--- config.mk ---
export PLATFORM = asap7
export DESIGN_NAME = serial_add_ctrl
export DESIGN_NICKNAME = d
export VERILOG_FILES = /design/src/rtl/serial_add_ctrl.sv
export SDC_FILE = /design/constraint.sdc
export NUM_CORES = 1
export LEC_CHECK = 0
export ABC_AREA = 1
export ABC_CLOCK_PERIOD_IN_PS = 240
export CAP_MARGIN = 20
export CORE_MARGIN = 1.5
export CORE_UTILIZATION = 30
export CORNER = TC
export CTS_BUF_LIST = BUFx16f_ASAP7_75t_R
export DETAILED_ROUTE_END_ITERATION = 8
export DONT_BUFFER_PORTS = 1
export GPL_TIMING_DRIVEN = 0
export PLACE_DENSITY_LB_ADDON = 0.08
export SYNTH_ARGS = -nofsm -noshare
export SYNTH_HDL_FRONTEND = slang
export SYNTH_SLANG_ARGS = --single-unit
--- constraint.sdc ---
# times in ps, capacitances in fF
create_clock -name clk -period 240 [get_ports clk]
set_input_delay 48 -clock clk [delete_from_list [all_inputs] [get_ports clk]]
set_output_delay 48 -clock clk [all_outputs]
set_load 0.5 [all_outputs]
--- src/rtl/serial_add_ctrl.sv ---
// serial_add_ctrl: bit-serial adder controller.
// One full-adder cell (two half adders plus an OR) is reused for WIDTH
// cycles, LSB first, with a carry flip-flop between bits. Operands are
// accepted on an in_valid/in_ready handshake. The result is offered on an
// out_valid/out_ready handshake.
// Optional build macro: SERIAL_ADD_SUB_EN adds a `sub` input that selects
// two's-complement subtraction (a - b) for the job being accepted.
module serial_add_ctrl #(
  parameter int WIDTH = 8
) (
  input  logic             clk,
  input  logic             rst,
  input  logic             in_valid,
  output logic             in_ready,
  input  logic [WIDTH-1:0] a,
  input  logic [WIDTH-1:0] b,
`ifdef SERIAL_ADD_SUB_EN
  input  logic             sub,
`endif
  output logic             out_valid,
  input  logic             out_ready,
  output logic [WIDTH-1:0] sum,
  output logic             cout,
  output logic             busy
);

  localparam int CW = $clog2(WIDTH);
  localparam logic [CW-1:0] LAST = CW'(WIDTH - 1);

  localparam logic [1:0] IDLE = 2'd0;
  localparam logic [1:0] RUN  = 2'd1;
  localparam logic [1:0] DONE = 2'd2;

  logic [1:0]       state_reg;
  logic [WIDTH-1:0] a_sr_reg;
  logic [WIDTH-1:0] b_sr_reg;
  logic [WIDTH-1:0] sum_sr_reg;
  logic             carry_reg;
  logic             cout_reg;
  logic [CW-1:0]    cnt_reg;

  logic [WIDTH-1:0] b_load;
  logic             cin_load;
  logic [1:0]       ha0;
  logic [1:0]       ha1;
  logic             bit_s;
  logic             bit_c;

  // Half-adder cell: returns {carry, sum}.
  function automatic logic [1:0] halfadder(input logic x, input logic y);
    return {x & y, x ^ y};
  endfunction

  // Operand B as loaded into the shift register, and the carry-in for the job.
  always_comb begin
`ifdef SERIAL_ADD_SUB_EN
    b_load   = sub ? ~b : b;
    cin_load = sub;
`else
    b_load   = b;
    cin_load = 1'b0;
`endif
  end

  // Full adder assembled from two half adders and an OR, fed by the LSBs.
  always_comb begin
    ha0   = halfadder(a_sr_reg[0], b_sr_reg[0]);
    ha1   = halfadder(ha0[0], carry_reg);
    bit_s = ha1[0];
    bit_c = ha0[1] | ha1[1];
  end

  // Controller FSM and the serial datapath registers.
  always_ff @(posedge clk or posedge rst) begin
    if (rst) begin
      state_reg  <= IDLE;
      a_sr_reg   <= '0;
      b_sr_reg   <= '0;
      sum_sr_reg <= '0;
      carry_reg  <= 1'b0;
      cout_reg   <= 1'b0;
      cnt_reg    <= '0;
    end else begin
      case (state_reg)
        IDLE: begin
          if (in_valid) begin
            a_sr_reg  <= a;
            b_sr_reg  <= b_load;
            carry_reg <= cin_load;
            cnt_reg   <= '0;
            state_reg <= RUN;
          end
        end
        RUN: begin
          // New bits enter at the MSB so after WIDTH shifts bit 0 sits at the LSB.
          sum_sr_reg <= {bit_s, sum_sr_reg[WIDTH-1:1]};
          a_sr_reg   <= {1'b0, a_sr_reg[WIDTH-1:1]};
          b_sr_reg   <= {1'b0, b_sr_reg[WIDTH-1:1]};
          carry_reg  <= bit_c;
          cnt_reg    <= cnt_reg + 1'b1;
          if (cnt_reg == LAST) begin
            cout_reg  <= bit_c;
            state_reg <= DONE;
          end
        end
        DONE: begin
          // Result is held until the consumer takes it; the handoff edge
          // never accepts a new job, which forces one idle cycle between jobs.
          if (out_ready) begin
            state_reg <= IDLE;
          end
        end
        default: state_reg <= IDLE;
      endcase
    end
  end

  // Handshake and status outputs decode directly from the state.
  always_comb begin
    in_ready  = (state_reg == IDLE);
    out_valid = (state_reg == DONE);
    busy      = (state_reg != IDLE);
    sum       = sum_sr_reg;
    cout      = cout_reg;
  end

endmodule

==> run_results.csv, run 1 <==
group,metric,value,unit
route,drtIter0Drc,29,
setup_path,crit_fanout,10,
setup_path,critPathArrivalTime,238,ps
timing,worst_pin_slew,268.5,ps
timing,max_freq,4575,MHz
route,drtAntennaViolNets,0,
timing,final.min_clock_period,218.6,ps
finish,fin_cells,295,
floorplan,dieArea,150.7,um2
setup_path,crit_required,259,ps
route,wl_m4,41,um
clocking,cts_setup_buffers,0,
floorplan,ios,32,
global_route,track_usage,4.218,%
timing,slew_headroom,16.10,%
place,routabilityCongestion,0.5115,
clocking,clk_path_buf_depth,2,
floorplan,core-area,82.27,um2
timing,drv_slew,0,
yosys,ys_types,23,
clocking,cts_hold_buf,0,
timing,grt_setup_unrepaired,"false",
setup_path,path_class,"register to register",
timing,period_share,91.07,%
route,drt_pass1_iterations,2,
place,place_inst,287,
finish,n_antenna_cell,0,
finish,drive_gt1_share,10.48,%
setup_path,cp-start-kind,"register",
clocking,clk_pin_slew,10,ps
clocking,htreeDepth,2,
yosys,ys_seq_area_share,45.54,%
clocking,clk_latency,39,ps
global_route,grt_pass1_vias,1577,
route,drt-total-wl,485,um
global_route,grt_max_degree,32,
yosys,avgSynthCellArea,0.1351,um2
outcome,status,"complete, no violations",
finish,synthToLayoutAreaGrowth,19.38,%
yosys,syn_area,25.81,um2
route,wl_m2,213,um
route,viasPerCell,5.305,
route,route.detailed.wl_per_inst,1.644,um
floorplan,die_h,12.27,um
route,m3_length,211,um
finish,nets,249,
route,drc,0,
floorplan,rows,33,
route,vias,1565,
power_and_ir_drop,power.leakage,19.47,nW
timing,hold_violations,0,
clocking,numCtsBuffers,5,
clocking,cts_tree,"built",
finish,mostFrequentLayoutCells,"INVx1 (49), OAI21x1 (31), DFFASRHQNx1 (31), TIEHIx1 (31), NOR2x1 (25)",
global_route,grt_pass1_wl,796,um
finish,final_common_cell,"INVx1",
timing,finClkSkew,2.080,ps
clocking,clock-root-buffer,"BUFx16f",
clocking,cts_sinks,31,
yosys,ys_ff_latch,31,
setup_path,worst_setup_path_end_kind,"register",
power_and_ir_drop,power.total,0.9627,mW
timing,setup_tns,0,ps
finish,utilization,37.44,%
timing,holdWs,8.984,ps
worst_hold_path,hold_path.class,"input port to register",
yosys,ys_warn_count,1,
flow_run,max-cap-violations,0,
power_and_ir_drop,max-vdd-ir-drop,6.568,mV
global_route,grt_overflow_total,0,
floorplan,die_x,12.27,um
floorplan,start_util,31.37,%
yosys,synth_cells,191,
clocking,post_cts_resized,0,
power_and_ir_drop,power_density,31250,nW/um2
place,io_buffers,0,
timing,setup_viol_count_final,0,
place,dp_hpwl,354.3,um
cells in the mapped netlist:
cell type,number,area share (%)
NAND2x2,1,0.56
NOR3x1,1,0.62
NOR2x1,25,8.5
BUFx2,2,0.56
FAx1,1,0.79
AO21x1,8,2.7
OAI21x1,31,14
INVx2,1,0.23
NAND2x1,7,2.4
BUFx3,3,1.0
OAI22x1,4,2.3
AND2x2,1,0.34
TIEHIx1,1,0.17
OR3x1,1,0.34
BUFx6f,5,2.8
XNOR2x2,1,0.62
NAND3x1,1,0.62
DFFASRHQNx1,31,46
INVx4,1,0.34
INVx3,1,0.28
OA21x2,1,0.40
AOI21x1,15,6.8
INVx1,48,8.1
worst paths after layout:
kind | startpoint | endpoint | slack [ps] | cells after the start
setup / recovery | state_reg[0] | a_sr_reg[6] | 21 | 6
hold / removal | a[7] | a_sr_reg[7] | 9 | 2
setup reg to reg | state_reg[0] | a_sr_reg[6] | 21 | 6
hold reg to reg | carry_reg | carry_reg | 57 | 1
max in group asynchronous | rst | cnt_reg[2] | 136 | 1
min in group asynchronous | rst | b_sr_reg[2] | 60 | 1
stage by stage:
| stage | cell area, um2 | setup WS [ps] |
|---|---|---|
| floorplan | 27.12 | 36.78 |
| global placement | 29.04 | 16.95 |
| detailed placement | 29.04 | 15.92 |
| CTS | 30.81 | 19.82 |
| global route | 30.81 | 13.34 |
| finish | 30.81 | 21.44 |
report_power, final:
part,switching (mW),internal (mW),leakage [nW]
Combinational,0.283,0.171,11.4
Clock,0.0678,0.146,2.69
Sequential,0.0386,0.256,5.43
metal layers:
layer | track usage (%) | share of wire [%] | vias to the layer above
M5 | 1.334 | 3.9 | 0
M1 | - | - | 617
M3 | 7.613 | 44 | 54
M4 | 2.143 | 8.5 | 19
M2 | 9.654 | 44 | 875
M6 | 0 | 0 | 0
M7 | 0 | 0 | -
logic make-up after synthesis:
logic type / Yosys count / synth area share, %
buffers and inverters: 61 / 13.39
AO/OA/AOI/OAI: 59 / 26.16
AND/OR/NAND/NOR: 37 / 13.33
flip-flops: 31 / 45.54
XOR/XNOR: 1 / 0.6215
adder cells (fa/ha/maj): 1 / 0.7910
other: 1 / 0.1695
worst max-delay path, stage by stage (launching register included):
cell	delay [ps]
DFFASRHQNx1	57
BUFx6f	25
INVx3	12
NAND2x2	27
BUFx3	41
OAI21x1	16
AOI21x1	14
layout make-up:
class	count	area [um2]
Buffer	10	1.137
Clock buffer	5	1.604
Clock inverter	3	0.1604
Fill cell	442	51.47
Inverter	51	2.318
Multi-Input combinational cell	98	10.56
Sequential cell	31	11.75
Tap cell	66	1.925
Tie cell	31	1.356
Power figures use the tool's default switching activity.
==> inputs of run 2 (changes only) <==
--- a/config.mk
+++ b/config.mk
@@ -6,7 +6,6 @@
 export NUM_CORES = 1
 export LEC_CHECK = 0
 export ABC_AREA = 1
-export ABC_CLOCK_PERIOD_IN_PS = 240
 export CAP_MARGIN = 20
 export CORE_MARGIN = 1.5
 export CORE_UTILIZATION = 30
==> constraint.sdc (replaced) <==
# times in ps, capacitances in fF
create_clock -name clk -period 240 [get_ports clk]
set_input_delay 72 -clock clk [delete_from_list [all_inputs] [get_ports clk]]
set_output_delay 72 -clock clk [all_outputs]
set_load 0.5 [all_outputs]
==> run 2 against run 1 <==
Net effect: final cell count grew 1.0%; wire length stayed put; core utilization increased by 0.32 points; maximum frequency down 4.9%; via count is 0.70% higher; critical path type is now register to output port; critical endpoint is now busy.
==> run_results.csv, run 2 (synthesized netlist as in run 1, its figures left out) <==
group,metric,value,unit
setup_path,crit_required,168,ps
floorplan,die_x,12.27,um
clocking,cts_tree,"built",
finish,n_antenna_cell,0,
clocking,post_cts_resized,0,
finish,fin_cells,298,
setup_path,critPathArrivalTime,158,ps
place,io_buffers,0,
power_and_ir_drop,power.switching,0.3909,mW
timing,period_share,95.79,%
finish,utilization,37.76,%
clocking,cts_hold_buf,0,
setup_path,crit_path_cell_trace,"BUFx6f -> AND2x2 -> INVx1",
timing,finClkSkew,2.227,ps
place,preCtsSetupSlack,15.92,ps
flow_run,max-cap-violations,0,
clocking,clock-root-buffer,"BUFx16f",
outcome,status,"complete, no violations",
timing,final.min_clock_period,229.9,ps
timing,max_freq,4350,MHz
power_and_ir_drop,combPwrFrac,47.6,%
power_and_ir_drop,swShare,40.19,%
finish,design_area,31.07,um2
power_and_ir_drop,power.leakage,19.81,nW
clocking,clk_latency,40,ps
timing,holdWs,32.76,ps
global_route,grt_overflow_total,0,
clocking,clk_pin_slew,10,ps
floorplan,die_h,12.27,um
global_route,grt_pass1_vias,1577,
floorplan,start_util,31.37,%
clocking,numCtsBuffers,5,
timing,slew_headroom,16.10,%
global_route,grt_max_degree,32,
route,m3_length,210,um
place,dp_hpwl,354.3,um
finish,nets,252,
setup_path,slowest_delay,58,ps
floorplan,rows,33,
power_and_ir_drop,power_density,31300,nW/um2
finish,drive_gt1_share,11.64,%
finish,mostFrequentLayoutCells,"INVx1 (49), OAI21x1 (31), DFFASRHQNx1 (31), TIEHIx1 (31), NOR2x1 (25)",
power_and_ir_drop,power.total,0.9726,mW
finish,final_common_cell,"INVx1",
setup_path,crit_fanout,5,
floorplan,dieArea,150.7,um2
clocking,htreeDepth,2,
global_route,grt_pass1_wl,796,um
route,wl_m4,41,um
timing,setup_ws,10.11,ps
worst_hold_path,hold_path.class,"input port to register",
route,drtAntennaViolNets,0,
route,drtIter0Drc,28,
timing,setup_viol_count_final,0,
setup_path,slowest_stage,"DFFASRHQNx1",
clocking,cts_sinks,31,
timing,grt_setup_unrepaired,"false",
route,drt_pass1_iterations,2,
route,route.detailed.wl_per_inst,1.628,um
route,wl_m2,214,um
power_and_ir_drop,p_int,0.5817,mW
setup_path,cp-start-kind,"register",
global_route,track_usage,4.218,%
timing,setup_tns,0,ps
setup_path,worst_setup_path_end_kind,"output port",
setup_path,path_class,"register to output port",
power_and_ir_drop,seqPwrFrac,30.3,%
route,vias,1576,
place,place_inst,287,
timing,worst_pin_slew,268.5,ps
floorplan,core-area,82.27,um2
route,drt-total-wl,485,um
route,drc,0,
clocking,cts_setup_buffers,0,
finish,synthToLayoutAreaGrowth,20.39,%
place,routabilityCongestion,0.5115,
timing,hold_violations,0,
route,viasPerCell,5.289,
clocking,clk_path_buf_depth,2,
power_and_ir_drop,max-vdd-ir-drop,6.583,mV
timing,drv_slew,0,
place,dpl_cell_area,29.04,um2
floorplan,ios,32,
power_and_ir_drop,clockPowerShare,22.0,%
run 2: cell count changes in the layout (fill, tap and decap cells not counted):
cell,change
BUFx3,+3
run 2: power by group through the flow:
stage | Clock, mW | Sequential (mW) | Combinational (mW)
floorplan | 0 | 0.294 | 0.414
global placement | 0 | 0.298 | 0.460
detailed placement | 0 | 0.298 | 0.462
CTS | 0.217 | 0.296 | 0.463
global route | 0.224 | 0.300 | 0.498
finish | 0.214 | 0.295 | 0.463
run 2: critical path, delay by kind of cell (launching register included):
kind                   cells  cell delay, ps
and+or+nand+nor            1              24
DFF                        1              58
buffers and inverters      2              36
run 2: area by class of cell:
class / count / area, um2
Buffer: 10 / 1.137
Clock buffer: 5 / 1.604
Clock inverter: 3 / 0.1604
Fill cell: 447 / 51.21
Inverter: 51 / 2.318
Multi-Input combinational cell: 98 / 10.56
Sequential cell: 31 / 11.75
Tap cell: 66 / 1.925
Tie cell: 31 / 1.356
Timing Repair Buffer: 3 / 0.2624
run 2: per-layer routing:
metal | vias to the layer above | part of all wire [%] | track usage (%)
M7 | - | 0 | 0
M6 | 0 | 0 | 0
M5 | 0 | 3.9 | 1.334
M4 | 19 | 8.5 | 2.143
M3 | 56 | 43 | 7.613
M2 | 878 | 44 | 9.654
M1 | 623 | - | -
run 2: final timing paths:
check | from | endpoint | slack, ps | depth (start not counted)
setup / recovery | state_reg[1] | busy | 10 | 3
hold / removal | a[7] | a_sr_reg[7] | 33 | 2
setup reg to reg | state_reg[0] | b_sr_reg[3] | 15 | 6
hold reg to reg | carry_reg | carry_reg | 57 | 1
max in group asynchronous | rst | cnt_reg[2] | 112 | 1
min in group asynchronous | rst | b_sr_reg[2] | 83 | 1
==> inputs of run 3 (changes only) <==
--- a/config.mk
+++ b/config.mk
@@ -15,6 +15,8 @@
 export DONT_BUFFER_PORTS = 1
 export GPL_TIMING_DRIVEN = 0
 export PLACE_DENSITY_LB_ADDON = 0.08
+export RECOVER_POWER = 100
+export SETUP_SLACK_MARGIN = 20.0
 export SYNTH_ARGS = -nofsm -noshare
 export SYNTH_HDL_FRONTEND = slang
 export SYNTH_SLANG_ARGS = --single-unit
==> run 3 against run 2 <==
Net effect: largest cell class unchanged; clock skew down 0.055 ps; combinational power up 3%; wire length up 2.1%; register-to-register slack about the same; highest routed layer unchanged; maximum frequency up 1.8%; critical path depth up 3; first-iteration DRC count unchanged; sequential cell count unchanged; largest power group unchanged; sequential power about the same; total power up 1.6%.
==> run_results.csv, run 3 (synthesized netlist as in run 1, its figures left out) <==
group,metric,value,unit
place,io_buffers,0,
finish,fin_cells,305,
place,routabilityCongestion,0.5115,
power_and_ir_drop,power_density,31200,nW/um2
clocking,cts_hold_buf,0,
setup_path,worst_setup_path_end_kind,"register",
timing,setup_viol_count_final,0,
place,dp_hpwl,354.3,um
setup_path,slowest_delay,58,ps
setup_path,crit_required,262,ps
route,drtIter0Drc,28,
timing,slew_headroom,16.15,%
route,drt_pass1_iterations,2,
clocking,cts_tree,"built",
route,drtAntennaViolNets,0,
setup_path,critPathArrivalTime,248,ps
timing,final.min_clock_period,225.7,ps
setup_path,path_class,"register to register",
route,drt-total-wl,495,um
global_route,grt_pass1_vias,1605,
timing,max_freq,4430,MHz
global_route,grt_overflow_total,0,
timing,hold_violations,0,
floorplan,dieArea,150.7,um2
finish,n_antenna_cell,0,
worst_hold_path,hold_path.class,"input port to register",
setup_path,path_buf_inv,3,
clocking,clock-root-buffer,"BUFx16f",
flow_run,max-cap-violations,0,
timing,holdWs,32.80,ps
clocking,htreeDepth,2,
place,preCtsSetupSlack,15.92,ps
power_and_ir_drop,power.total,0.9880,mW
route,viasPerCell,5.282,
finish,synthToLayoutAreaGrowth,22.71,%
clocking,clk_pin_slew,10,ps
timing,finClkSkew,2.172,ps
route,vias,1611,
outcome,status,"complete, no violations",
floorplan,ios,32,
timing,grt_setup_unrepaired,"true",
clocking,clk_latency,40,ps
setup_path,crit_fanout,10,
setup_path,slowest_stage,"DFFASRHQNx1",
timing,worst_pin_slew,268.3,ps
setup_path,crit_family,"buffers and inverters",
floorplan,rows,33,
timing,setup_ws,14.28,ps
clocking,numCtsBuffers,5,
power_and_ir_drop,max-vdd-ir-drop,6.650,mV
finish,mostFrequentLayoutCells,"INVx1 (48), OAI21x1 (31), DFFASRHQNx1 (31), TIEHIx1 (31), NOR2x1 (24)",
setup_path,cp-start-kind,"register",
finish,drive_gt1_share,15.06,%
timing,setup_tns,0,ps
global_route,grt_pass1_wl,811,um
place,place_inst,287,
finish,nets,259,
timing,period_share,94.05,%
setup_path,crit_path_cell_trace,"BUFx6f -> INVx3 -> NAND2x2 -> BUFx2 -> NAND2x1 -> OA21x2",
timing,drv_slew,0,
power_and_ir_drop,power.leakage,20.70,nW
route,drc,0,
route,route.detailed.wl_per_inst,1.623,um
floorplan,die_x,12.27,um
floorplan,core-area,82.27,um2
finish,final_common_cell,"INVx1",
global_route,grt_max_degree,32,
floorplan,start_util,31.37,%
floorplan,die_h,12.27,um
clocking,cts_sinks,31,
global_route,track_usage,4.292,%
clocking,clk_path_buf_depth,2,
[run 3: cell type report]
class / count / area (um2)
Buffer: 10 / 0.9769
Clock buffer: 5 / 1.604
Clock inverter: 3 / 0.1604
Fill cell: 463 / 50.61
Inverter: 51 / 2.333
Multi-Input combinational cell: 98 / 10.67
Sequential cell: 31 / 11.75
Tap cell: 66 / 1.925
Tie cell: 31 / 1.356
Timing Repair Buffer: 10 / 0.8894
[run 3: worst reg2reg max path, stage delays in order (launching register included)]
cell,delay (ps)
DFFASRHQNx1,58
BUFx6f,24
INVx3,13
NAND2x2,21
BUFx2,50
NAND2x1,20
OA21x2,24
[run 3: report_power, final]
group,switching [mW],internal [mW],total (mW)
clock network,0.0684,0.146,0.215
registers,0.0387,0.256,0.295
logic,0.291,0.187,0.478
[run 3: through the flow]
step | cell area (um2) | utilization, %
2_1_floorplan | 27.12 | -
3_3_place_gp | 29.04 | 35.30
3_5_place_dp | 29.04 | 35.30
4_1_cts | 31.43 | 38.21
5_1_grt | 31.67 | 38.49
6_report | 31.67 | 38.49
[run 3: what timing repair did]
action,CTS,global route
resized for setup,5,2
setup endpoints to repair,5,15
setup buffers,5,5
pin swaps,1,1
cloned,0,0
endpoints found under the hold margin,0,0
[run 3: path summary, 6_finish.rpt]
check	from	to	depth (start not counted)	slack, ps
max	state_reg[0]	cnt_reg[0]	6	14
min	a[7]	a_sr_reg[7]	2	33
max reg2reg	state_reg[0]	cnt_reg[0]	6	14
min reg2reg	carry_reg	carry_reg	1	57
max in group asynchronous	rst	cnt_reg[2]	1	112
min in group asynchronous	rst	b_sr_reg[2]	1	83
[run 3: per-layer routing]
layer  wire length [um]  share of wire [%]  up-vias  track usage [%]
M3                  215                 43       56            7.815
M4                   39                7.9       19            2.116
M7                    0                  0        -                0
M5                   19                3.8        0            1.334
M1                    -                  -      637                -
M6                    0                  0        0                0
M2                  221                 45      899            9.821
